[src/rtl/pwm_pkg.sv]
// Shared constants and helpers for the multi-channel PWM block.
package pwm_pkg;

    localparam logic PWM_MODE_EDGE   = 1'b0;
    localparam logic PWM_MODE_CENTER = 1'b1;

    // Index width that stays at least one bit wide for single-channel builds.
    function automatic int clog2_min1(input int n);
        return (n <= 2) ? 1 : $clog2(n);
    endfunction

endpackage

[src/rtl/pwm_if.sv]
// Duty write port: one strobe per cycle, addressed by channel index.
interface pwm_if #(
    parameter int CH = 4,
    parameter int CW = 8
);
    localparam int CHW = pwm_pkg::clog2_min1(CH);

    logic           wr_en;
    logic [CHW-1:0] wr_ch;
    logic [CW-1:0]  wr_duty;

    modport master (output wr_en, wr_ch, wr_duty);
    modport slave  (input  wr_en, wr_ch, wr_duty);
endinterface

[src/rtl/pwm_channel.sv]
// One PWM lane: shadow/active duty pair and the registered compare output.
module pwm_channel #(
    parameter int CW = 8
) (
    input  logic          clk,
    input  logic          reset,
    input  logic          wr,
    input  logic [CW-1:0] wr_duty,
    input  logic          load,
    input  logic [CW-1:0] cnt,
    input  logic          en,
    output logic          pwm_out
);

    logic [CW-1:0] shadow;
    logic [CW-1:0] active;

    // A write coinciding with load leaves active on the old shadow value.
    always_ff @(posedge clk or posedge reset) begin
        if (reset) begin
            shadow  <= '0;
            active  <= '0;
            pwm_out <= 1'b0;
        end else begin
            if (wr)   shadow <= wr_duty;
            if (load) active <= shadow;
            pwm_out <= en && (cnt < active);
        end
    end

endmodule

[src/rtl/pwm_multi_channel.sv]
// Shared-timebase PWM generator: edge/center counting with boundary-latched settings.
module pwm_multi_channel
    import pwm_pkg::*;
#(
    parameter int CH = 4,
    parameter int CW = 8
) (
    input  logic          clk,
    input  logic          reset,
    input  logic          en,
    input  logic          mode,
    input  logic [CW-1:0] period,
    pwm_if.slave          wr,
    output logic [CH-1:0] pwm_out,
    output logic          period_start
);

    localparam int CHW = clog2_min1(CH);

    logic [CW-1:0] cnt;
    logic [CW-1:0] top_act;
    logic          dir_dn;
    logic          mode_act;
    logic          wrap;
    logic          load;

    // top_act==1 in center mode wraps on the way up, so the count never goes below 0.
    always_comb begin
        wrap = 1'b0;
        if (en) begin
            if (mode_act == PWM_MODE_EDGE)
                wrap = (cnt == top_act);
            else
                wrap = (top_act == '0) ||
                       ((cnt == CW'(1)) && (dir_dn || (top_act == CW'(1))));
        end
    end

    assign load = wrap | ~en;

    always_ff @(posedge clk or posedge reset) begin
        if (reset) begin
            cnt          <= '0;
            dir_dn       <= 1'b0;
            top_act      <= '0;
            mode_act     <= PWM_MODE_EDGE;
            period_start <= 1'b0;
        end else begin
            period_start <= en && (cnt == '0);
            if (load) begin
                cnt      <= '0;
                dir_dn   <= 1'b0;
                top_act  <= period;
                mode_act <= mode;
            end else if ((mode_act == PWM_MODE_CENTER) && (dir_dn || (cnt == top_act))) begin
                dir_dn <= 1'b1;
                cnt    <= cnt - CW'(1);
            end else begin
                cnt <= cnt + CW'(1);
            end
        end
    end

    // Out-of-range indices match no lane, so such writes fall away naturally.
    for (genvar i = 0; i < CH; i++) begin : g_ch
        pwm_channel #(.CW(CW)) u_ch (
            .clk     (clk),
            .reset   (reset),
            .wr      (wr.wr_en && (wr.wr_ch == CHW'(i))),
            .wr_duty (wr.wr_duty),
            .load    (load),
            .cnt     (cnt),
            .en      (en),
            .pwm_out (pwm_out[i])
        );
    end

endmodule

[src/flat_wrapper.sv]
// flat-port wrapper written by rule: the top's interface ports become plain ports
module pwm_multi_channel_flat import pwm_pkg::*;
#(
    parameter int CH = 4,
    parameter int CW = 8
)
  (clk, reset, en, mode, period, pwm_out, period_start, wr_wr_en, wr_wr_ch, wr_wr_duty);
  pwm_if #(.CH(CH), .CW(CW)) wr_i ();
  input  logic clk;
  input  logic reset;
  input  logic en;
  input  logic mode;
  input  logic [CW-1:0] period;
  output logic [CH-1:0] pwm_out;
  output logic period_start;
  input wire logic [$bits(wr_i.wr_en)-1:0] wr_wr_en;
  input wire logic [$bits(wr_i.wr_ch)-1:0] wr_wr_ch;
  input wire logic [$bits(wr_i.wr_duty)-1:0] wr_wr_duty;
  assign wr_i.wr_en = wr_wr_en;
  assign wr_i.wr_ch = wr_wr_ch;
  assign wr_i.wr_duty = wr_wr_duty;
  pwm_multi_channel #(.CH(CH), .CW(CW)) u_core (.clk(clk), .reset(reset), .en(en), .mode(mode), .period(period), .wr(wr_i), .pwm_out(pwm_out), .period_start(period_start));
endmodule
[config.mk]
export PLATFORM = asap7
export DESIGN_NAME = pwm_multi_channel_flat
export DESIGN_NICKNAME = d
export VERILOG_FILES = /design/src/rtl/pwm_pkg.sv /design/src/rtl/pwm_if.sv /design/src/rtl/pwm_channel.sv /design/src/rtl/pwm_multi_channel.sv /design/src/flat_wrapper.sv
export SDC_FILE = /design/constraint.sdc
export NUM_CORES = 1
export LEC_CHECK = 0
export ABC_AREA = 1
export CAP_MARGIN = 30
export CELL_PAD_IN_SITES_DETAIL_PLACEMENT = 0
export CELL_PAD_IN_SITES_GLOBAL_PLACEMENT = 1
export CORE_MARGIN = 1
export CORE_UTILIZATION = 55
export CORNER = WC
export CTS_CLUSTER_SIZE = 25
export DETAILED_ROUTE_END_ITERATION = 7
export DONT_BUFFER_PORTS = 1
export GPL_ROUTABILITY_DRIVEN = 0
export PLACE_DENSITY_LB_ADDON = 0.05
export SETUP_SLACK_MARGIN = 40.0
export SYNTH_ARGS = -nofsm -noshare
export SYNTH_HDL_FRONTEND = slang
export SYNTH_SLANG_ARGS = --single-unit
[constraint.sdc]
# times in ps, capacitances in fF
create_clock -name clk -period 1260 [get_ports clk]
set_clock_uncertainty 20 [all_clocks]
set_input_delay 63 -clock clk [delete_from_list [all_inputs] [get_ports clk]]
set_output_delay 63 -clock clk [all_outputs]
set_load 2 [all_outputs]
[asap7_excerpts/config.mk]
# Some lines of asap7/config.mk
# A value set with ?= is a default, which the design's own settings replace.
export DONT_USE_CELLS          = *x1p*_ASAP7* *xp*_ASAP7*
export DONT_USE_CELLS          += SDF* ICG*
export MIN_ROUTING_LAYER       ?= M2
export MIN_CLK_ROUTING_LAYER   ?= M4
export MAX_ROUTING_LAYER       ?= M7
[asap7_excerpts/tech.lef]
# Some lines of asap7/lef/asap7_tech_1x_201209.lef
LAYER M1
  TYPE ROUTING ;
  DIRECTION VERTICAL ;
  PITCH 0.036 ;
  WIDTH 0.018 ;
END M1
LAYER M2
  TYPE ROUTING ;
  DIRECTION HORIZONTAL ;
  WIDTH 0.018 ;
  PITCH 0.045 0.036 ;
END M2
LAYER M3
  TYPE ROUTING ;
  DIRECTION VERTICAL ;
  PITCH 0.036 ;
  WIDTH 0.018 ;
END M3
LAYER M4
  TYPE ROUTING ;
  DIRECTION HORIZONTAL ;
  PITCH 0.048 ;
  WIDTH 0.024 ;
END M4
LAYER M5
  TYPE ROUTING ;
  DIRECTION VERTICAL ;
  PITCH 0.048 ;
  WIDTH 0.024 ;
END M5
LAYER M6
  TYPE ROUTING ;
  DIRECTION HORIZONTAL ;
  PITCH 0.064 ;
  WIDTH 0.032 ;
END M6
LAYER M7
  TYPE ROUTING ;
  DIRECTION VERTICAL ;
  PITCH 0.064 ;
  WIDTH 0.032 ;
  TYPE ROUTING ;
  DIRECTION VERTICAL ;
END M7
# Some lines of asap7/lef/asap7sc7p5t_28_R_1x_220121a.lef
SITE asap7sc7p5t
  CLASS CORE ;
  SIZE 0.054 BY 0.270 ;
END asap7sc7p5t
[asap7_excerpts/setRC.tcl]
# Some lines of asap7/setRC.tcl
# Resistance in kohm and capacitance in fF, per um of wire. Final timing uses extracted values instead.
set_layer_rc -layer M2 -resistance 4.62311E-02 -capacitance 1.84542E-01
set_layer_rc -layer M3 -resistance 3.63251E-02 -capacitance 1.53955E-01
set_layer_rc -layer M4 -resistance 2.03083E-02 -capacitance 1.89434E-01
set_layer_rc -layer M5 -resistance 1.93005E-02 -capacitance 1.71593E-01
set_layer_rc -layer M6 -resistance 1.18619E-02 -capacitance 1.76146E-01
set_layer_rc -layer M7 -resistance 1.25311E-02 -capacitance 1.47030E-01
set_wire_rc -signal -resistance 3.23151E-02 -capacitance 1.73323E-01
set_wire_rc -clock -resistance 5.13971E-02 -capacitance 1.44549E-01
[asap7_excerpts/cells.lib]
/* Excerpt of the cell library that the flow read, with its values unchanged. It holds, for a
   selection of cell families, the type with the most total area after synthesis (run 1). Some cells
   of the worst setup path after layout (run 1) are included. Some of that path's arcs have their
   delay table, with only the index points near the path's slews and loads. Where several tables fit
   an arc's edges, the slowest sets its delay; tables that set no delay on this path are left out.
   Units and nominal conditions, the same in each file, are given once. Everything else is left out.
   */
/* asap7/lib/NLDM/asap7sc7p5t_AO_RVT_SS_nldm_211120.lib.gz */
library (asap7sc7p5t_AO_RVT_SS_nldm_211120) {
  delay_model : table_lookup;
  capacitive_load_unit (1,ff);
  leakage_power_unit : "1pW";
  time_unit : "1ps";
  voltage_unit : "1V";
  nom_temperature : 100;
  nom_voltage : 0.63;
  operating_conditions (PVT_0P63V_100C) {
    process : 1;
    temperature : 100;
    voltage : 0.63;
  }
  lu_table_template (delay_template_7x7_x1) {
    variable_1 : input_net_transition;
    variable_2 : total_output_net_capacitance;
  }
  cell (AOI21x1_ASAP7_75t_R) {
    area : 0.11664;
    pin (Y) {
      direction : output;
      function : "(!A1 * !B) + (!A2 * !B)";
      max_capacitance : 23.04;
      timing () {
        related_pin : "A1";
        timing_sense : negative_unate;
        timing_type : combinational;
        cell_rise (delay_template_7x7_x1) {
          index_1 ("20, 40");
          index_2 ("11.52, 23.04");
          values ( \
            "87.3244, 160.186", \
            "92.2663, 165.26" \
          );
        }
      }
    }
    pin (A1) {
      direction : input;
      capacitance : 1.02945;
      rise_capacitance : 1.02081;
      fall_capacitance : 1.02945;
    }
    pin (A2) {
      direction : input;
      capacitance : 0.885352;
      rise_capacitance : 0.885352;
      fall_capacitance : 0.883103;
    }
    pin (B) {
      direction : input;
      capacitance : 1.06635;
      rise_capacitance : 1.06635;
      fall_capacitance : 1.06424;
    }
  }
}
/* asap7/lib/NLDM/asap7sc7p5t_INVBUF_RVT_SS_nldm_220122.lib.gz */
library (asap7sc7p5t_INVBUF_RVT_SS_nldm_211120) {
  lu_table_template (delay_template_7x7_x1) {
    variable_1 : input_net_transition;
    variable_2 : total_output_net_capacitance;
  }
  cell (BUFx2_ASAP7_75t_R) {
    area : 0.0729;
    pin (Y) {
      direction : output;
      function : "A";
      max_capacitance : 92.16;
      timing () {
        related_pin : "A";
        timing_sense : positive_unate;
        timing_type : combinational;
        cell_rise (delay_template_7x7_x1) {
          index_1 ("20, 40, 80, 160, 320");
          index_2 ("1.44, 2.88, 5.76, 11.52, 23.04, 46.08");
          values ( \
            "29.897, 35.1704, 44.8399, 63.53, 100.531, 174.337", \
            "36.702, 41.9959, 51.6744, 70.2806, 107.291, 181.112", \
            "46.8935, 52.3365, 62.1418, 80.8792, 117.768, 191.583", \
            "60.9308, 66.7068, 76.5867, 95.437, 132.318, 205.994", \
            "79.8397, 86.3696, 96.8407, 115.442, 152.355, 226.391" \
          );
        }
      }
    }
    pin (A) {
      direction : input;
      capacitance : 0.5065;
      rise_capacitance : 0.5065;
      fall_capacitance : 0.506375;
    }
  }
}
/* asap7/lib/NLDM/asap7sc7p5t_OA_RVT_SS_nldm_211120.lib.gz */
library (asap7sc7p5t_OA_RVT_SS_nldm_211120) {
  lu_table_template (delay_template_7x7_x1) {
    variable_1 : input_net_transition;
    variable_2 : total_output_net_capacitance;
  }
  cell (OAI21x1_ASAP7_75t_R) {
    area : 0.11664;
    leakage_power () {
      value : 1909.21;
    }
    pin (Y) {
      direction : output;
      function : "(!A1 * !A2) + (!B)";
      max_capacitance : 46.08;
      timing () {
        related_pin : "A2";
        timing_sense : negative_unate;
        timing_type : combinational;
        cell_fall (delay_template_7x7_x1) {
          index_1 ("40, 80");
          index_2 ("0.72, 1.44, 2.88");
          values ( \
            "18.8855, 22.7291, 29.7873", \
            "24.6344, 29.6402, 38.1555" \
          );
        }
      }
    }
    pin (A1) {
      direction : input;
      capacitance : 1.02824;
      rise_capacitance : 1.02824;
      fall_capacitance : 1.01848;
    }
    pin (A2) {
      direction : input;
      capacitance : 0.874367;
      rise_capacitance : 0.874367;
      fall_capacitance : 0.872499;
    }
    pin (B) {
      direction : input;
      capacitance : 1.16756;
      rise_capacitance : 1.16664;
      fall_capacitance : 1.16756;
    }
  }
}
/* asap7/lib/NLDM/asap7sc7p5t_SEQ_RVT_SS_nldm_220123.lib */
library (asap7sc7p5t_SEQ_RVT_SS_nldm_220123) {
  lu_table_template (delay_template_7x7) {
    variable_1 : input_net_transition;
    variable_2 : total_output_net_capacitance;
  }
  cell (DFFASRHQNx1_ASAP7_75t_R) {
    area : 0.37908;
    leakage_power () {
      value : 4004.39;
    }
    pin (QN) {
      direction : output;
      function : "IQN";
      max_capacitance : 46.08;
      timing () {
        related_pin : "CLK";
        timing_sense : non_unate;
        timing_type : rising_edge;
        cell_fall (delay_template_7x7) {
          index_1 ("20, 40, 80");
          index_2 ("5.76, 11.52");
          values ( \
            "129.978, 162.66", \
            "136.878, 169.595", \
            "147.952, 180.674" \
          );
        }
      }
    }
    pin (CLK) {
      direction : input;
      capacitance : 0.433982;
      rise_capacitance : 0.433982;
      fall_capacitance : 0.433396;
    }
    pin (D) {
      direction : input;
      capacitance : 0.527811;
      rise_capacitance : 0.527811;
      fall_capacitance : 0.521693;
    }
    pin (RESETN) {
      direction : input;
      capacitance : 0.704025;
      rise_capacitance : 0.704025;
      fall_capacitance : 0.701066;
    }
    pin (SETN) {
      direction : input;
      capacitance : 1.02641;
      rise_capacitance : 1.02641;
      fall_capacitance : 1.0259;
    }
    ff (IQN,IQNN) {
      clear : "!SETN";
      clocked_on : "CLK";
      next_state : "!D";
      preset : "!RESETN";
    }
  }
}
/* asap7/lib/NLDM/asap7sc7p5t_SIMPLE_RVT_SS_nldm_211120.lib.gz */
library (asap7sc7p5t_SIMPLE_RVT_SS_nldm_211120) {
  lu_table_template (delay_template_7x7_x1) {
    variable_1 : input_net_transition;
    variable_2 : total_output_net_capacitance;
  }
  cell (NAND2x1_ASAP7_75t_R) {
    area : 0.08748;
    leakage_power () {
      value : 1019.9;
    }
    pin (Y) {
      direction : output;
      function : "(!A) + (!B)";
      max_capacitance : 46.08;
      timing () {
        related_pin : "B";
        timing_sense : negative_unate;
        timing_type : combinational;
        cell_rise (delay_template_7x7_x1) {
          index_1 ("10, 20, 40");
          index_2 ("1.44, 2.88, 5.76");
          values ( \
            "18.9133, 28.3629, 46.9443", \
            "22.3197, 31.8669, 50.5575", \
            "29.3877, 39.2225, 57.8283" \
          );
        }
      }
    }
    pin (A) {
      direction : input;
      capacitance : 0.924899;
      rise_capacitance : 0.924899;
      fall_capacitance : 0.89242;
    }
    pin (B) {
      direction : input;
      capacitance : 0.924444;
      rise_capacitance : 0.924352;
      fall_capacitance : 0.924444;
    }
  }
  cell (NOR2x1_ASAP7_75t_R) {
    area : 0.08748;
    pin (Y) {
      direction : output;
      function : "(!A * !B)";
      max_capacitance : 46.08;
      timing () {
        related_pin : "A";
        timing_sense : negative_unate;
        timing_type : combinational;
        cell_fall (delay_template_7x7_x1) {
          index_1 ("20, 40");
          index_2 ("0.72, 1.44, 2.88");
          values ( \
            "17.4058, 21.118, 28.2535", \
            "23.6587, 28.3449, 35.9602" \
          );
        }
      }
    }
    pin (A) {
      direction : input;
      capacitance : 0.940205;
      rise_capacitance : 0.913092;
      fall_capacitance : 0.940205;
    }
    pin (B) {
      direction : input;
      capacitance : 0.955654;
      rise_capacitance : 0.955654;
      fall_capacitance : 0.953931;
    }
  }
  cell (XOR2x2_ASAP7_75t_R) {
    area : 0.16038;
    pin (Y) {
      direction : output;
      function : "(A * !B) + (!A * B)";
      max_capacitance : 92.16;
      timing () {
        related_pin : "A";
        timing_sense : negative_unate;
        timing_type : combinational;
        when : "B";
        cell_rise (delay_template_7x7_x1) {
          index_1 ("80, 160");
          index_2 ("1.44, 2.88");
          values ( \
            "67.591, 73.5733", \
            "80.065, 86.0556" \
          );
        }
      }
    }
    pin (A) {
      direction : input;
      capacitance : 0.847255;
      rise_capacitance : 0.783507;
      fall_capacitance : 0.847255;
    }
    pin (B) {
      direction : input;
      capacitance : 0.901156;
      rise_capacitance : 0.901156;
      fall_capacitance : 0.893152;
    }
  }
}
Use of the excerpt's cells after synthesis (run 1)
Cells by type: DFFASRHQNx1 (count 87, area 32.980 um^2); NAND2x1 (count 103, area 9.010 um^2); OAI21x1 (count 53, area 6.182 um^2); NOR2x1 (count 64, area 5.599 um^2); XOR2x2 (count 20, area 3.208 um^2); AOI21x1 (count 17, area 1.983 um^2); BUFx2 (count 17, area 1.239 um^2); other types (23) (count 230, area 18.225 um^2); total (count 591, area 78.426 um^2).

Cell delays on the worst setup path of the routed design (run 1)
Loads are pin plus wire capacitance. Wire resistance can move a delay away from a plain table lookup.

Kind: register to register. Clock arrival at the launching flip-flop: 92.9 ps.

Arc by arc: DFFASRHQNx1 (arc CLK to QN, transitions rise to fall, wire delay to the input 0.0 ps, input transition 37.3 ps, load capacitance 11.00 fF, arc delay 164.9 ps); XOR2x2 (arc A to Y, transitions fall to rise, wire delay to the input 0.8 ps, input transition 142.1 ps, load capacitance 0.93 fF, arc delay 75.2 ps); NOR2x1 (arc A to Y, transitions rise to fall, wire delay to the input 0.0 ps, input transition 20.1 ps, load capacitance 0.98 fF, arc delay 18.8 ps); NAND2x1 (arc B to Y, transitions fall to rise, wire delay to the input 0.1 ps, input transition 18.8 ps, load capacitance 2.57 fF, arc delay 29.3 ps); OAI21x1 (arc A2 to Y, transitions rise to fall, wire delay to the input 0.2 ps, input transition 48.0 ps, load capacitance 1.07 fF, arc delay 22.0 ps); AOI21x1 (arc A1 to Y, transitions fall to rise, wire delay to the input 0.1 ps, input transition 32.0 ps, load capacitance 11.68 fF, arc delay 90.2 ps); BUFx2 (arc A to Y, transitions rise to rise, wire delay to the input 0.4 ps, input transition 182.6 ps, load capacitance 35.35 fF, arc delay 168.9 ps); NAND2x1 (arc B to Y, transitions rise to fall, wire delay to the input 4.5 ps, input transition 275.8 ps, load capacitance 1.08 fF, arc delay 39.0 ps); NAND2x1 (arc A to Y, transitions fall to rise, wire delay to the input 0.1 ps, input transition 57.8 ps, load capacitance 0.66 fF, arc delay 30.8 ps); BUFx2 (arc A to Y, transitions rise to rise, wire delay to the input 0.1 ps, input transition 31.1 ps, load capacitance 0.76 fF, arc delay 31.2 ps).

Arrival time: 769.2 ps. Data required time: 1305.2 ps. Slack: 535.9 ps.

==> metrics.txt, run 1 <==
final cycle utilization of the critical path 0.5747; Pwr Density 1899 nW/um^2; number of max-cap violations 0; fin nets 745; Cells after Synth 591; Worst VDD drop 0.0007754 V; Slew @ Worst Pin 277.1 ps; Worst slew margin 0.1339; std cell rows 43; WP data required 1305 ps; sequential-to-total area share from yosys stat 0.4205; critical path class flop to flop; status completed; antenna cells 0; Final Instance Area 88.22 sq um; max frequency 1.381 GHz; Boundary Pins 28; Cell variety after synth 30; via/cell ratio 6.122; Synth Area per Inst 0.1327 sq um; Worst EP arrival 769 ps; pin count of the biggest net entering global routing 53; DRT Pass-1 Iters 4; Num CTS Buffers 9; post-layout utilization of the core 0.6396; post-route ant nets 0; WL/cell 1.676 um; yosys warns 1; Critical Path Sink Type flop; asr flop ratio synth 1.000; Synth top area share 0.4205; vias in the first global route 4,642; Skew-Pair Late Insertion Delay 94 ps; Clock transition at path regs 37 ps; Mapped Area 78.43 sq um; core region area 137.9 sq um; Post-Route WL 1.359 mm; Worst Hold Class primary input to flop; Commonest cells post-synth INVx1 (110), NAND2x1 (103), DFFASRHQNx1 (87); DR vias 4,965; CTS tree done; DR DRC count 0; RSZ-0062 raised after global routing false; GRT Residual Overflow 0; Die Y 13.94 um; Power, Total 0.1675 mW; Initial Utilization 0.5686; Critical Path Source Type flop; Setup-failing EPs final 0; area delta synth->final 12.49%; Tot GR Track Use 0.09036; Leak 738.5 nW; top cell type by total area after synthesis DFFASRHQNx1; Yosys reg bits 87; first-pass GRT wire length 2.249 mm; die area 194.4 sq um; final hold vios 0; Slew Viols, Final 0; placed instance area 81.95 sq um; setup_tns 0 ps; worst-case clock buffer depth 2; clk root buf BUFx4; Die Wd 13.94 um; CP Max Fanout 32; I/O Buffers 0; Synth Flop Type DFFASRHQNx1; share of layout cells above drive strength 1 0.1697; TritonCTS Sinks 87; starting DRC count in detailed routing 154; Tmin final 724.1 ps; H-Tree Depth 3; count leader, synth INVx1; DP HPWL 976.6 um; largest cells by area after synthesis DFFASRHQNx1 (42%), NAND2x1 (11%), OAI21x1 (7.9%)
[per-stage QoR]
| step | cells | hold WS [ps] | setup slack (ps) |
|---|---|---|---|
| after floorplan | 677 | 40.61 | 772.9 |
| after global placement | 734 | 41.10 | 571.6 |
| after detailed placement | 734 | 41.43 | 556.1 |
| after CTS | 805 | 0.4304 | 532.0 |
| after global routing | 811 | 2.044 | 504.0 |
| final | 811 | 8.910 | 535.9 |
[cell type report]
cell class                      count  area (sq um)
Fill cell                         781         49.70
Multi-Input combinational cell    359         37.40
Clock buffer                       12         1.400
Tap cell                           86         2.508
Sequential cell                    87         32.98
Clock inverter                      2        0.1750
Tie cell                           87         3.805
Timing Repair Buffer               67         5.045
Inverter                          111         4.913
[critical path, stage by stage, from the launching register on]
cell and delay [ps]:
DFFASRHQNx1 165, XOR2x2 75, NOR2x1 19, NAND2x1 29
OAI21x1 22, AOI21x1 90, BUFx2 169, NAND2x1 39
NAND2x1 31, BUFx2 31
[registers in the layout, summed over array words and instances (netlist names)]
register / cells
u_core.g_ch.u_ch.shadow: 32
u_core.period_start: 1
u_core.mode_act: 1
u_core.dir_dn: 1
u_core.g_ch.u_ch.pwm_out: 4
u_core.cnt: 8
u_core.g_ch.u_ch.active: 32
u_core.top_act: 8
[repair_timing]
action	CTS	global route
hold buffers	57	6
setup buffers	0	0
endpoints found under the hold margin	98	6
[power by group]
part / internal, mW / switching [mW]
Sequential: 0.0632 / 0.00786
Combinational: 0.0250 / 0.0333
Clock: 0.0165 / 0.0208
Total: 0.105 / 0.0620
[logic make-up (layout without fill, tap and decap cells)]
| kind of cell | after synthesis | count (layout) | synth area share |
|---|---|---|---|
| flops | 87 | 87 | 0.4205 |
| other cells | 1 | 87 | 0.0005577 |
| fa+ha+maj | 5 | 5 | 0.008366 |
| buf+inv | 144 | 192 | 0.1021 |
| simple gates | 208 | 208 | 0.2484 |
| xor+xnor | 22 | 22 | 0.04499 |
| compound gates | 124 | 124 | 0.1751 |
[layout by cell type (no fill, tap or decap), types with 9 or more instances in the layout]
cell type / n
TIEHIx1: 87
INVx1: 109
BUFx2: 65
XOR2x2: 20
NAND3x1: 10
NOR2x1: 64
OAI21x1: 53
AO21x1: 37
AOI21x1: 17
NAND2x1: 103
DFFASRHQNx1: 87
BUFx4: 9
[worst paths after layout]
kind | start | end | slack, ps | depth (start not counted)
setup / recovery | u_core.cnt[7] | u_core.top_act[0] | 536 | 9
hold / removal | en | u_core.period_start | 9 | 3
setup reg to reg | u_core.cnt[7] | u_core.top_act[0] | 536 | 9
hold reg to reg | u_core.g_ch[2].u_ch.shadow[0] | u_core.g_ch[2].u_ch.active[0] | 70 | 3
max in group asynchronous | reset | u_core.g_ch[2].u_ch.pwm_out | 1101 | 4
min in group asynchronous | reset | u_core.g_ch[3].u_ch.shadow[1] | 19 | 4
[per-layer routing]
| metal | vias to the layer above | global-route usage | routed length, um |
|---|---|---|---|
| M7 | - | 0 | 0 |
| M6 | 0 | 0 | 0 |
| M5 | 0 | 0.02654 | 28 |
| M4 | 25 | 0.01888 | 88 |
| M3 | 195 | 0.1822 | 687 |
| M2 | 2757 | 0.2142 | 555 |
| M1 | 1988 | - | - |
Note: power is estimated with default switching activity, not from simulation.
==> run 2: changes to the inputs <==
--- a/config.mk
+++ b/config.mk
@@ -10,7 +10,7 @@
 export CELL_PAD_IN_SITES_DETAIL_PLACEMENT = 0
 export CELL_PAD_IN_SITES_GLOBAL_PLACEMENT = 1
 export CORE_MARGIN = 1
-export CORE_UTILIZATION = 55
+export CORE_UTILIZATION = 51
 export CORNER = WC
 export CTS_CLUSTER_SIZE = 25
 export DETAILED_ROUTE_END_ITERATION = 7
==> constraint.sdc (replaced) <==
# times in ps, capacitances in fF
create_clock -name clk -period 690 [get_ports clk]
set_clock_uncertainty 20 [all_clocks]
set_input_delay 34.5 -clock clk [delete_from_list [all_inputs] [get_ports clk]]
set_output_delay 34.5 -clock clk [all_outputs]
set_load 2 [all_outputs]
==> metrics.txt, run 2 (same netlist as run 1, synthesis figures left out) <==
status completed; Worst Hold Class primary input to flop; number of max-cap violations 0 (unchanged); RR Endpoint u_core.top_act[0]; Slew Viols, Final 0 (unchanged); Clock transition at path regs 41 ps (+4 ps); H-Tree Depth 3 (unchanged); Most Frequent Cell on Critical Path NAND2x1; worst hold start wr_wr_duty[7]; WL/cell 1.701 um (+1.5%); R2R cell count 9 (unchanged); Die Wd 14.40 um (+3.3%); core region area 150.2 sq um (+8.9%); Slew @ Worst Pin 223.2 ps (-53.91 ps); Reg area 32.98 sq um (unchanged); post-CTS setup repair buffer count 0 (unchanged); placed instance area 82.74 sq um (+0.96%); area taken by multi-input logic gates 37.40 sq um (unchanged); Worst slew margin 0.3024 (+0.1685); Leak 774.6 nW (+4.9%); vias in the first global route 4,843 (+4.3%); final hold vios 0 (unchanged); share of layout cells above drive strength 1 0.2079 (+0.03824); Initial Utilization 0.5220 (-0.04662); Pwr Density 3401 nW/um^2 (+79%); r2r setup slk 121 ps (-415 ps); GRT Residual Overflow 0 (unchanged); WP data required 736 ps (-569 ps); RSZ-0062 raised after global routing false; Final Instance Area 91.02 sq um (+3.2%); CTS tree done; commonest non-fill, non-tap cell in the layout INVx1; Worst EP arrival 615 ps (-154 ps); DR DRC count 0 (unchanged); starting DRC count in detailed routing 68 (-56%); Num CTS Buffers 9 (unchanged); clk root buf BUFx4; Boundary Pins 28 (unchanged); die area 207.4 sq um (+6.7%); CP max-delay cell DFFASRHQNx1; Power, Total 0.3096 mW (+85%); Setup-failing EPs final 0 (unchanged); fin nets 778 (+4.4%); Die Y 14.40 um (+3.3%); CP cell instances XOR2x2, NOR2x1, NAND2x1, OAI21x1, AOI21x1, BUFx2, NAND2x1, NAND2x1, BUFx2; most frequent cells in the layout INVx1 (109), NAND2x1 (103), BUFx2 (99), DFFASRHQNx1 (87), TIEHIx1 (87); DP HPWL 1.008 mm (+3.2%); post-route ant nets 0 (unchanged); critical path class flop to flop; worst hold path cell count 5 (+2); I/O Buffers 0 (unchanged); Post-Route WL 1.446 mm (+6.4%); Skew-Pair Late Insertion Delay 95 ps (about the same); DR vias 5,141 (+3.5%); fillers 849 (+8.7%); Tmin final 568.9 ps (-155.2 ps); DRT Pass-1 Iters 4 (unchanged); Critical Path Sink Type flop; Largest regs u_core.g_ch.u_ch.active: 32 flops, u_core.g_ch.u_ch.shadow: 32 flops; Worst VDD drop 0.001265 V (+63%); TritonCTS Sinks 87 (unchanged); Crit path largest cell delay 156 ps (-13 ps); first-pass GRT wire length 2.391 mm (+6.3%); Reg2Reg Launch Point u_core.cnt[5]; CP Max Fanout 15 (-53%); setup_tns 0 ps (unchanged); worst-case clock buffer depth 2 (unchanged); Tot GR Track Use 0.08938 (-0.0009770); final cycle utilization of the critical path 0.8245 (+0.2498); antenna cells 0 (unchanged); via/cell ratio 6.048 (-1.2%); max frequency 1.758 GHz (+27%); std cell rows 45 (+4.7%); Critical Path Source Type flop; area delta synth->final 16.06%; pin count of the biggest net entering global routing 66 (+25%); Hold Path End u_core.g_ch[2].u_ch.shadow[7]
run 2: stage by stage:
| step | cells | utilization | hold WS [ps] | setup slack [ps] |
|---|---|---|---|---|
| floorplan | 677 | - | 12.11 | 231.4 |
| global placement | 747 | 0.5507 | 12.70 | 138.6 |
| detailed placement | 747 | 0.5507 | 12.93 | 133.6 |
| CTS | 846 | 0.6039 | 0.03819 | 123.7 |
| global route | 850 | 0.6058 | 0.7210 | 101.4 |
| finish | 850 | 0.6058 | 5.228 | 121.1 |
run 2: worst max-delay path, delay by kind of cell, from the launching register on:
kind	cells	cell delay, ps
DFF	1	156
AOI/OAI and AO/OA	2	55
and+or+nand+nor	4	111
buffers and inverters	2	121
xor gates and xnor gates	1	74
run 2: repair_timing:
| item | in CTS | in global routing |
|---|---|---|
| hold endpoints to repair | 111 | 7 |
| hold buffers | 83 | 4 |
| endpoints found under the setup margin | 0 | 0 |
run 2: worst max path at each step:
stage / startpoint / endpoint / slack (ps) / depth (start not counted)
2_1_floorplan: reset / u_core.cnt[0] / 231 / 1
3_3_place_gp: u_core.cnt[5] / u_core.g_ch[0].u_ch.active[4] / 139 / 9
3_5_place_dp: u_core.cnt[5] / u_core.g_ch[2].u_ch.active[7] / 134 / 9
4_1_cts: u_core.cnt[5] / u_core.top_act[4] / 124 / 9
5_1_grt: u_core.cnt[5] / u_core.top_act[4] / 101 / 9
6_report: u_core.cnt[5] / u_core.top_act[0] / 121 / 9
run 2: routing by layer:
layer  track usage  wire (um)  vias up
M6               0          0        0
M5         0.02013         25        0
M7               0          0        -
M2          0.2053        586     2909
M1               -          -     2056
M3          0.1879        764      153
M4         0.02065         69       23
run 2: power breakdown:
| part | internal [mW] | switching [mW] | total [mW] |
|---|---|---|---|
| Clock | 0.0279 | 0.0403 | 0.0682 |
| Sequential | 0.115 | 0.0133 | 0.129 |
| Combinational | 0.0485 | 0.0636 | 0.113 |
| Total | 0.192 | 0.117 | 0.310 |
run 2: final cells by class:
| class | count | area share |
|---|---|---|
| clock inverters | 3 | 0.005766 |
| multi-input cells | 359 | 0.4109 |
| clock buffers | 13 | 0.01442 |
| flip-flops and latches | 87 | 0.3623 |
| tie cells | 87 | 0.04181 |
| repair buffers | 100 | 0.08201 |
| well taps | 90 | 0.02883 |
| inverters | 111 | 0.05398 |
==> run 3: changes to the inputs <==
--- a/config.mk
+++ b/config.mk
@@ -5,12 +5,12 @@
 export SDC_FILE = /design/constraint.sdc
 export NUM_CORES = 1
 export LEC_CHECK = 0
-export ABC_AREA = 1
+export ABC_AREA = 0
 export CAP_MARGIN = 30
 export CELL_PAD_IN_SITES_DETAIL_PLACEMENT = 0
 export CELL_PAD_IN_SITES_GLOBAL_PLACEMENT = 1
 export CORE_MARGIN = 1
-export CORE_UTILIZATION = 51
+export CORE_UTILIZATION = 47
 export CORNER = WC
 export CTS_CLUSTER_SIZE = 25
 export DETAILED_ROUTE_END_ITERATION = 7
==> constraint.sdc (replaced) <==
# times in ps, capacitances in fF
create_clock -name clk -period 495 [get_ports clk]
set_clock_uncertainty 20 [all_clocks]
set_input_delay 24.75 -clock clk [delete_from_list [all_inputs] [get_ports clk]]
set_output_delay 24.75 -clock clk [all_outputs]
set_load 2 [all_outputs]
==> metrics.txt, run 3 <==
DP HPWL 813.6 um (-19%); M2 WL 549 um (-6.3%); Slew Viols, Final 0 (unchanged); Mapped Area 64.62 sq um (-18%); setup_tns -31.55 ps (-31.55 ps); critical path class flop to flop; CP max-delay cell DFFASRHQNx1; max frequency 1.996 GHz (+14%); share of layout cells above drive strength 1 0.4405 (+0.2326); DR vias 4,441 (-14%); Synth Flop Type DFFASRHQNx1; Worst VDD drop 0.002138 V (+69%); pre-CTS setup slack -10.82 ps (-144.4 ps); Yosys reg bits 87 (unchanged); I/O Buffers 0 (unchanged); commonest non-fill, non-tap cell in the layout BUFx2; largest cells by area after synthesis DFFASRHQNx1 (51%), OA21x2 (7.9%), NAND2x1 (6.5%); DR DRC count 0 (unchanged); Final Instance Area 82.20 sq um (-9.7%); area delta synth->final 27.21%; top cell type by total area after synthesis DFFASRHQNx1; Worst EP arrival 553 ps (-62 ps); CP Max Fanout 10 (-5); CTS tree done; WL/cell 1.867 um (+9.7%); pin count of the biggest net entering global routing 65 (-1.5%); Cells after Synth 407 (-31%); sequential-to-total area share from yosys stat 0.5104 (+0.08985); Die Y 13.73 um (-4.7%); GRT Residual Overflow 0 (unchanged); Commonest cells post-synth DFFASRHQNx1 (87), OA21x2 (50), NAND2x1 (48); Cell variety after synth 37 (+23%); count leader, synth DFFASRHQNx1; std cell rows 43 (-4.4%); Num CTS Buffers 9 (unchanged); fin nets 631 (-19%); Initial Utilization 0.4772 (-0.04480); Crit path largest cell delay 99 ps (-57 ps); clk root buf BUFx4; worst-case clock buffer depth 2 (unchanged); Pwr Density 4882 nW/um^2 (+44%); Die Wd 13.73 um (-4.7%); fin cells 699 (-18%); Hold WS 3.724 ps (-1.504 ps); H-Tree Depth 3 (unchanged); Critical Path Sink Type flop; failing checks setup timing; number of max-cap violations 0 (unchanged); antenna cells 0 (unchanged); RSZ-0062 raised after global routing true; final cycle utilization of the critical path 1.012 (+0.1878); starting DRC count in detailed routing 105 (+54%); DRT Pass-1 Iters 3 (-1); Clock transition at path regs 41 ps (about the same); CP cell instances BUFx3, XOR2x1, OR4x1, OR3x1, AND2x4, OAI21x1, BUFx6f, BUFx6f, OA21x2; M4 wire length 77 um (+12%); Skew-Pair Late Insertion Delay 96 ps (about the same); post-layout utilization of the core 0.6070 (+0.001198); die area 188.4 sq um (-9.2%); Power, Total 0.4013 mW (+30%); Post-Route WL 1.305 mm (-9.8%); most frequent cells in the layout BUFx2 (112), DFFASRHQNx1 (87), TIEHIx1 (87), OA21x2 (53), NAND2x1 (48); Critical Path Source Type flop; Synth Area per Inst 0.1588 sq um (+20%); first-pass GRT wire length 2.018 mm (-16%); M3 wire length 654 um (-14%); WP data required 547 ps (-189 ps); core region area 135.4 sq um (-9.9%); TritonCTS Sinks 87 (unchanged); Leak 807.3 nW (+4.2%); asr flop ratio synth 1.000 (unchanged); placed cells 574 (-23%); post-route ant nets 0 (unchanged); via/cell ratio 6.353 (+5.0%); placed instance area 70.30 sq um (-15%); Synth top area share 0.5104 (+0.08985); post-route setup slack -6.072 ps (-127.2 ps); Tmin final 501.1 ps (-67.83 ps); yosys warns 1 (unchanged); Most Frequent Cell on Critical Path BUFx6f; Worst slew margin 0.2484 (-0.05398); Tot GR Track Use 0.08444 (-0.004939); fillers 710 (-16%); Slew @ Worst Pin 240.5 ps (+17.27 ps); Worst Hold Class primary input to flop; status finished with violations; Boundary Pins 28 (unchanged); vias in the first global route 4,000 (-17%); Setup-failing EPs final 9 (+9); final hold vios 0 (unchanged); Largest regs u_core.g_ch.u_ch.active: 32 flops, u_core.g_ch.u_ch.shadow: 32 flops
-- run 3: what timing repair did --
action | CTS | global route
setup buffers | 3 | 8
endpoints found under the setup margin | 53 | 52
hold endpoints to repair | 133 | 0
hold buffers | 92 | 0
pin swaps | 15 | 6
cloned | 3 | 3
-- run 3: worst paths after layout --
check                                               from                            end  slack [ps]  depth (start not counted)
min                                          wr_wr_ch[1]  u_core.g_ch[0].u_ch.shadow[6]           4                          3
max in group asynchronous                          reset  u_core.g_ch[0].u_ch.active[2]         374                          5
min reg2reg                u_core.g_ch[1].u_ch.shadow[3]  u_core.g_ch[1].u_ch.active[3]          64                          1
min in group asynchronous                          reset    u_core.g_ch[0].u_ch.pwm_out           6                          5
max reg2reg                                u_core.cnt[6]  u_core.g_ch[2].u_ch.active[4]          -6                          9
max                                        u_core.cnt[6]  u_core.g_ch[2].u_ch.active[4]          -6                          9
-- run 3: worst max-delay path, delay by kind of cell, from the launching register on --
family | cells | cell delay, ps
simple gates | 3 | 148
buf+inv | 3 | 118
flops | 1 | 99
compound gates | 2 | 51
xor+xnor | 1 | 38
-- run 3: where the power goes --
group	switching (mW)	internal, mW	total [mW]
clock	0.0570	0.0387	0.0958
sequential	0.0217	0.172	0.194
combinational	0.0477	0.0638	0.112
total	0.126	0.274	0.401
-- run 3: logic make-up after synthesis --
logic type                 Yosys count  synth area share
buffers and inverters               59           0.06182
DFF                                 87            0.5104
AOI/OAI and AO/OA                  115            0.1972
and+or+nand+nor                    117            0.1636
other                                1         0.0006769
adders and majority gates           10           0.02031
xor gates and xnor gates            18           0.04603
-- run 3: area by class of cell --
type / count / area [sq um] / area share
repair buffers: 130 / 11.43 / 0.1391
well taps: 86 / 2.508 / 0.03051
clock buffers: 12 / 1.268 / 0.01543
inverters: 30 / 1.414 / 0.01720
flip-flops and latches: 87 / 32.98 / 0.4012
tie cells: 87 / 3.805 / 0.04629
clock inverters: 4 / 0.3499 / 0.004257
multi-input cells: 263 / 28.45 / 0.3460
-- run 3: routing by layer --
layer | GRT usage | vias to the layer above | share of wire
M1 | - | 1660 | -
M2 | 0.2010 | 2566 | 0.42
M3 | 0.1691 | 196 | 0.50
M4 | 0.01769 | 19 | 0.059
M5 | 0.02585 | 0 | 0.018
M6 | 0 | 0 | 0
M7 | 0 | - | 0
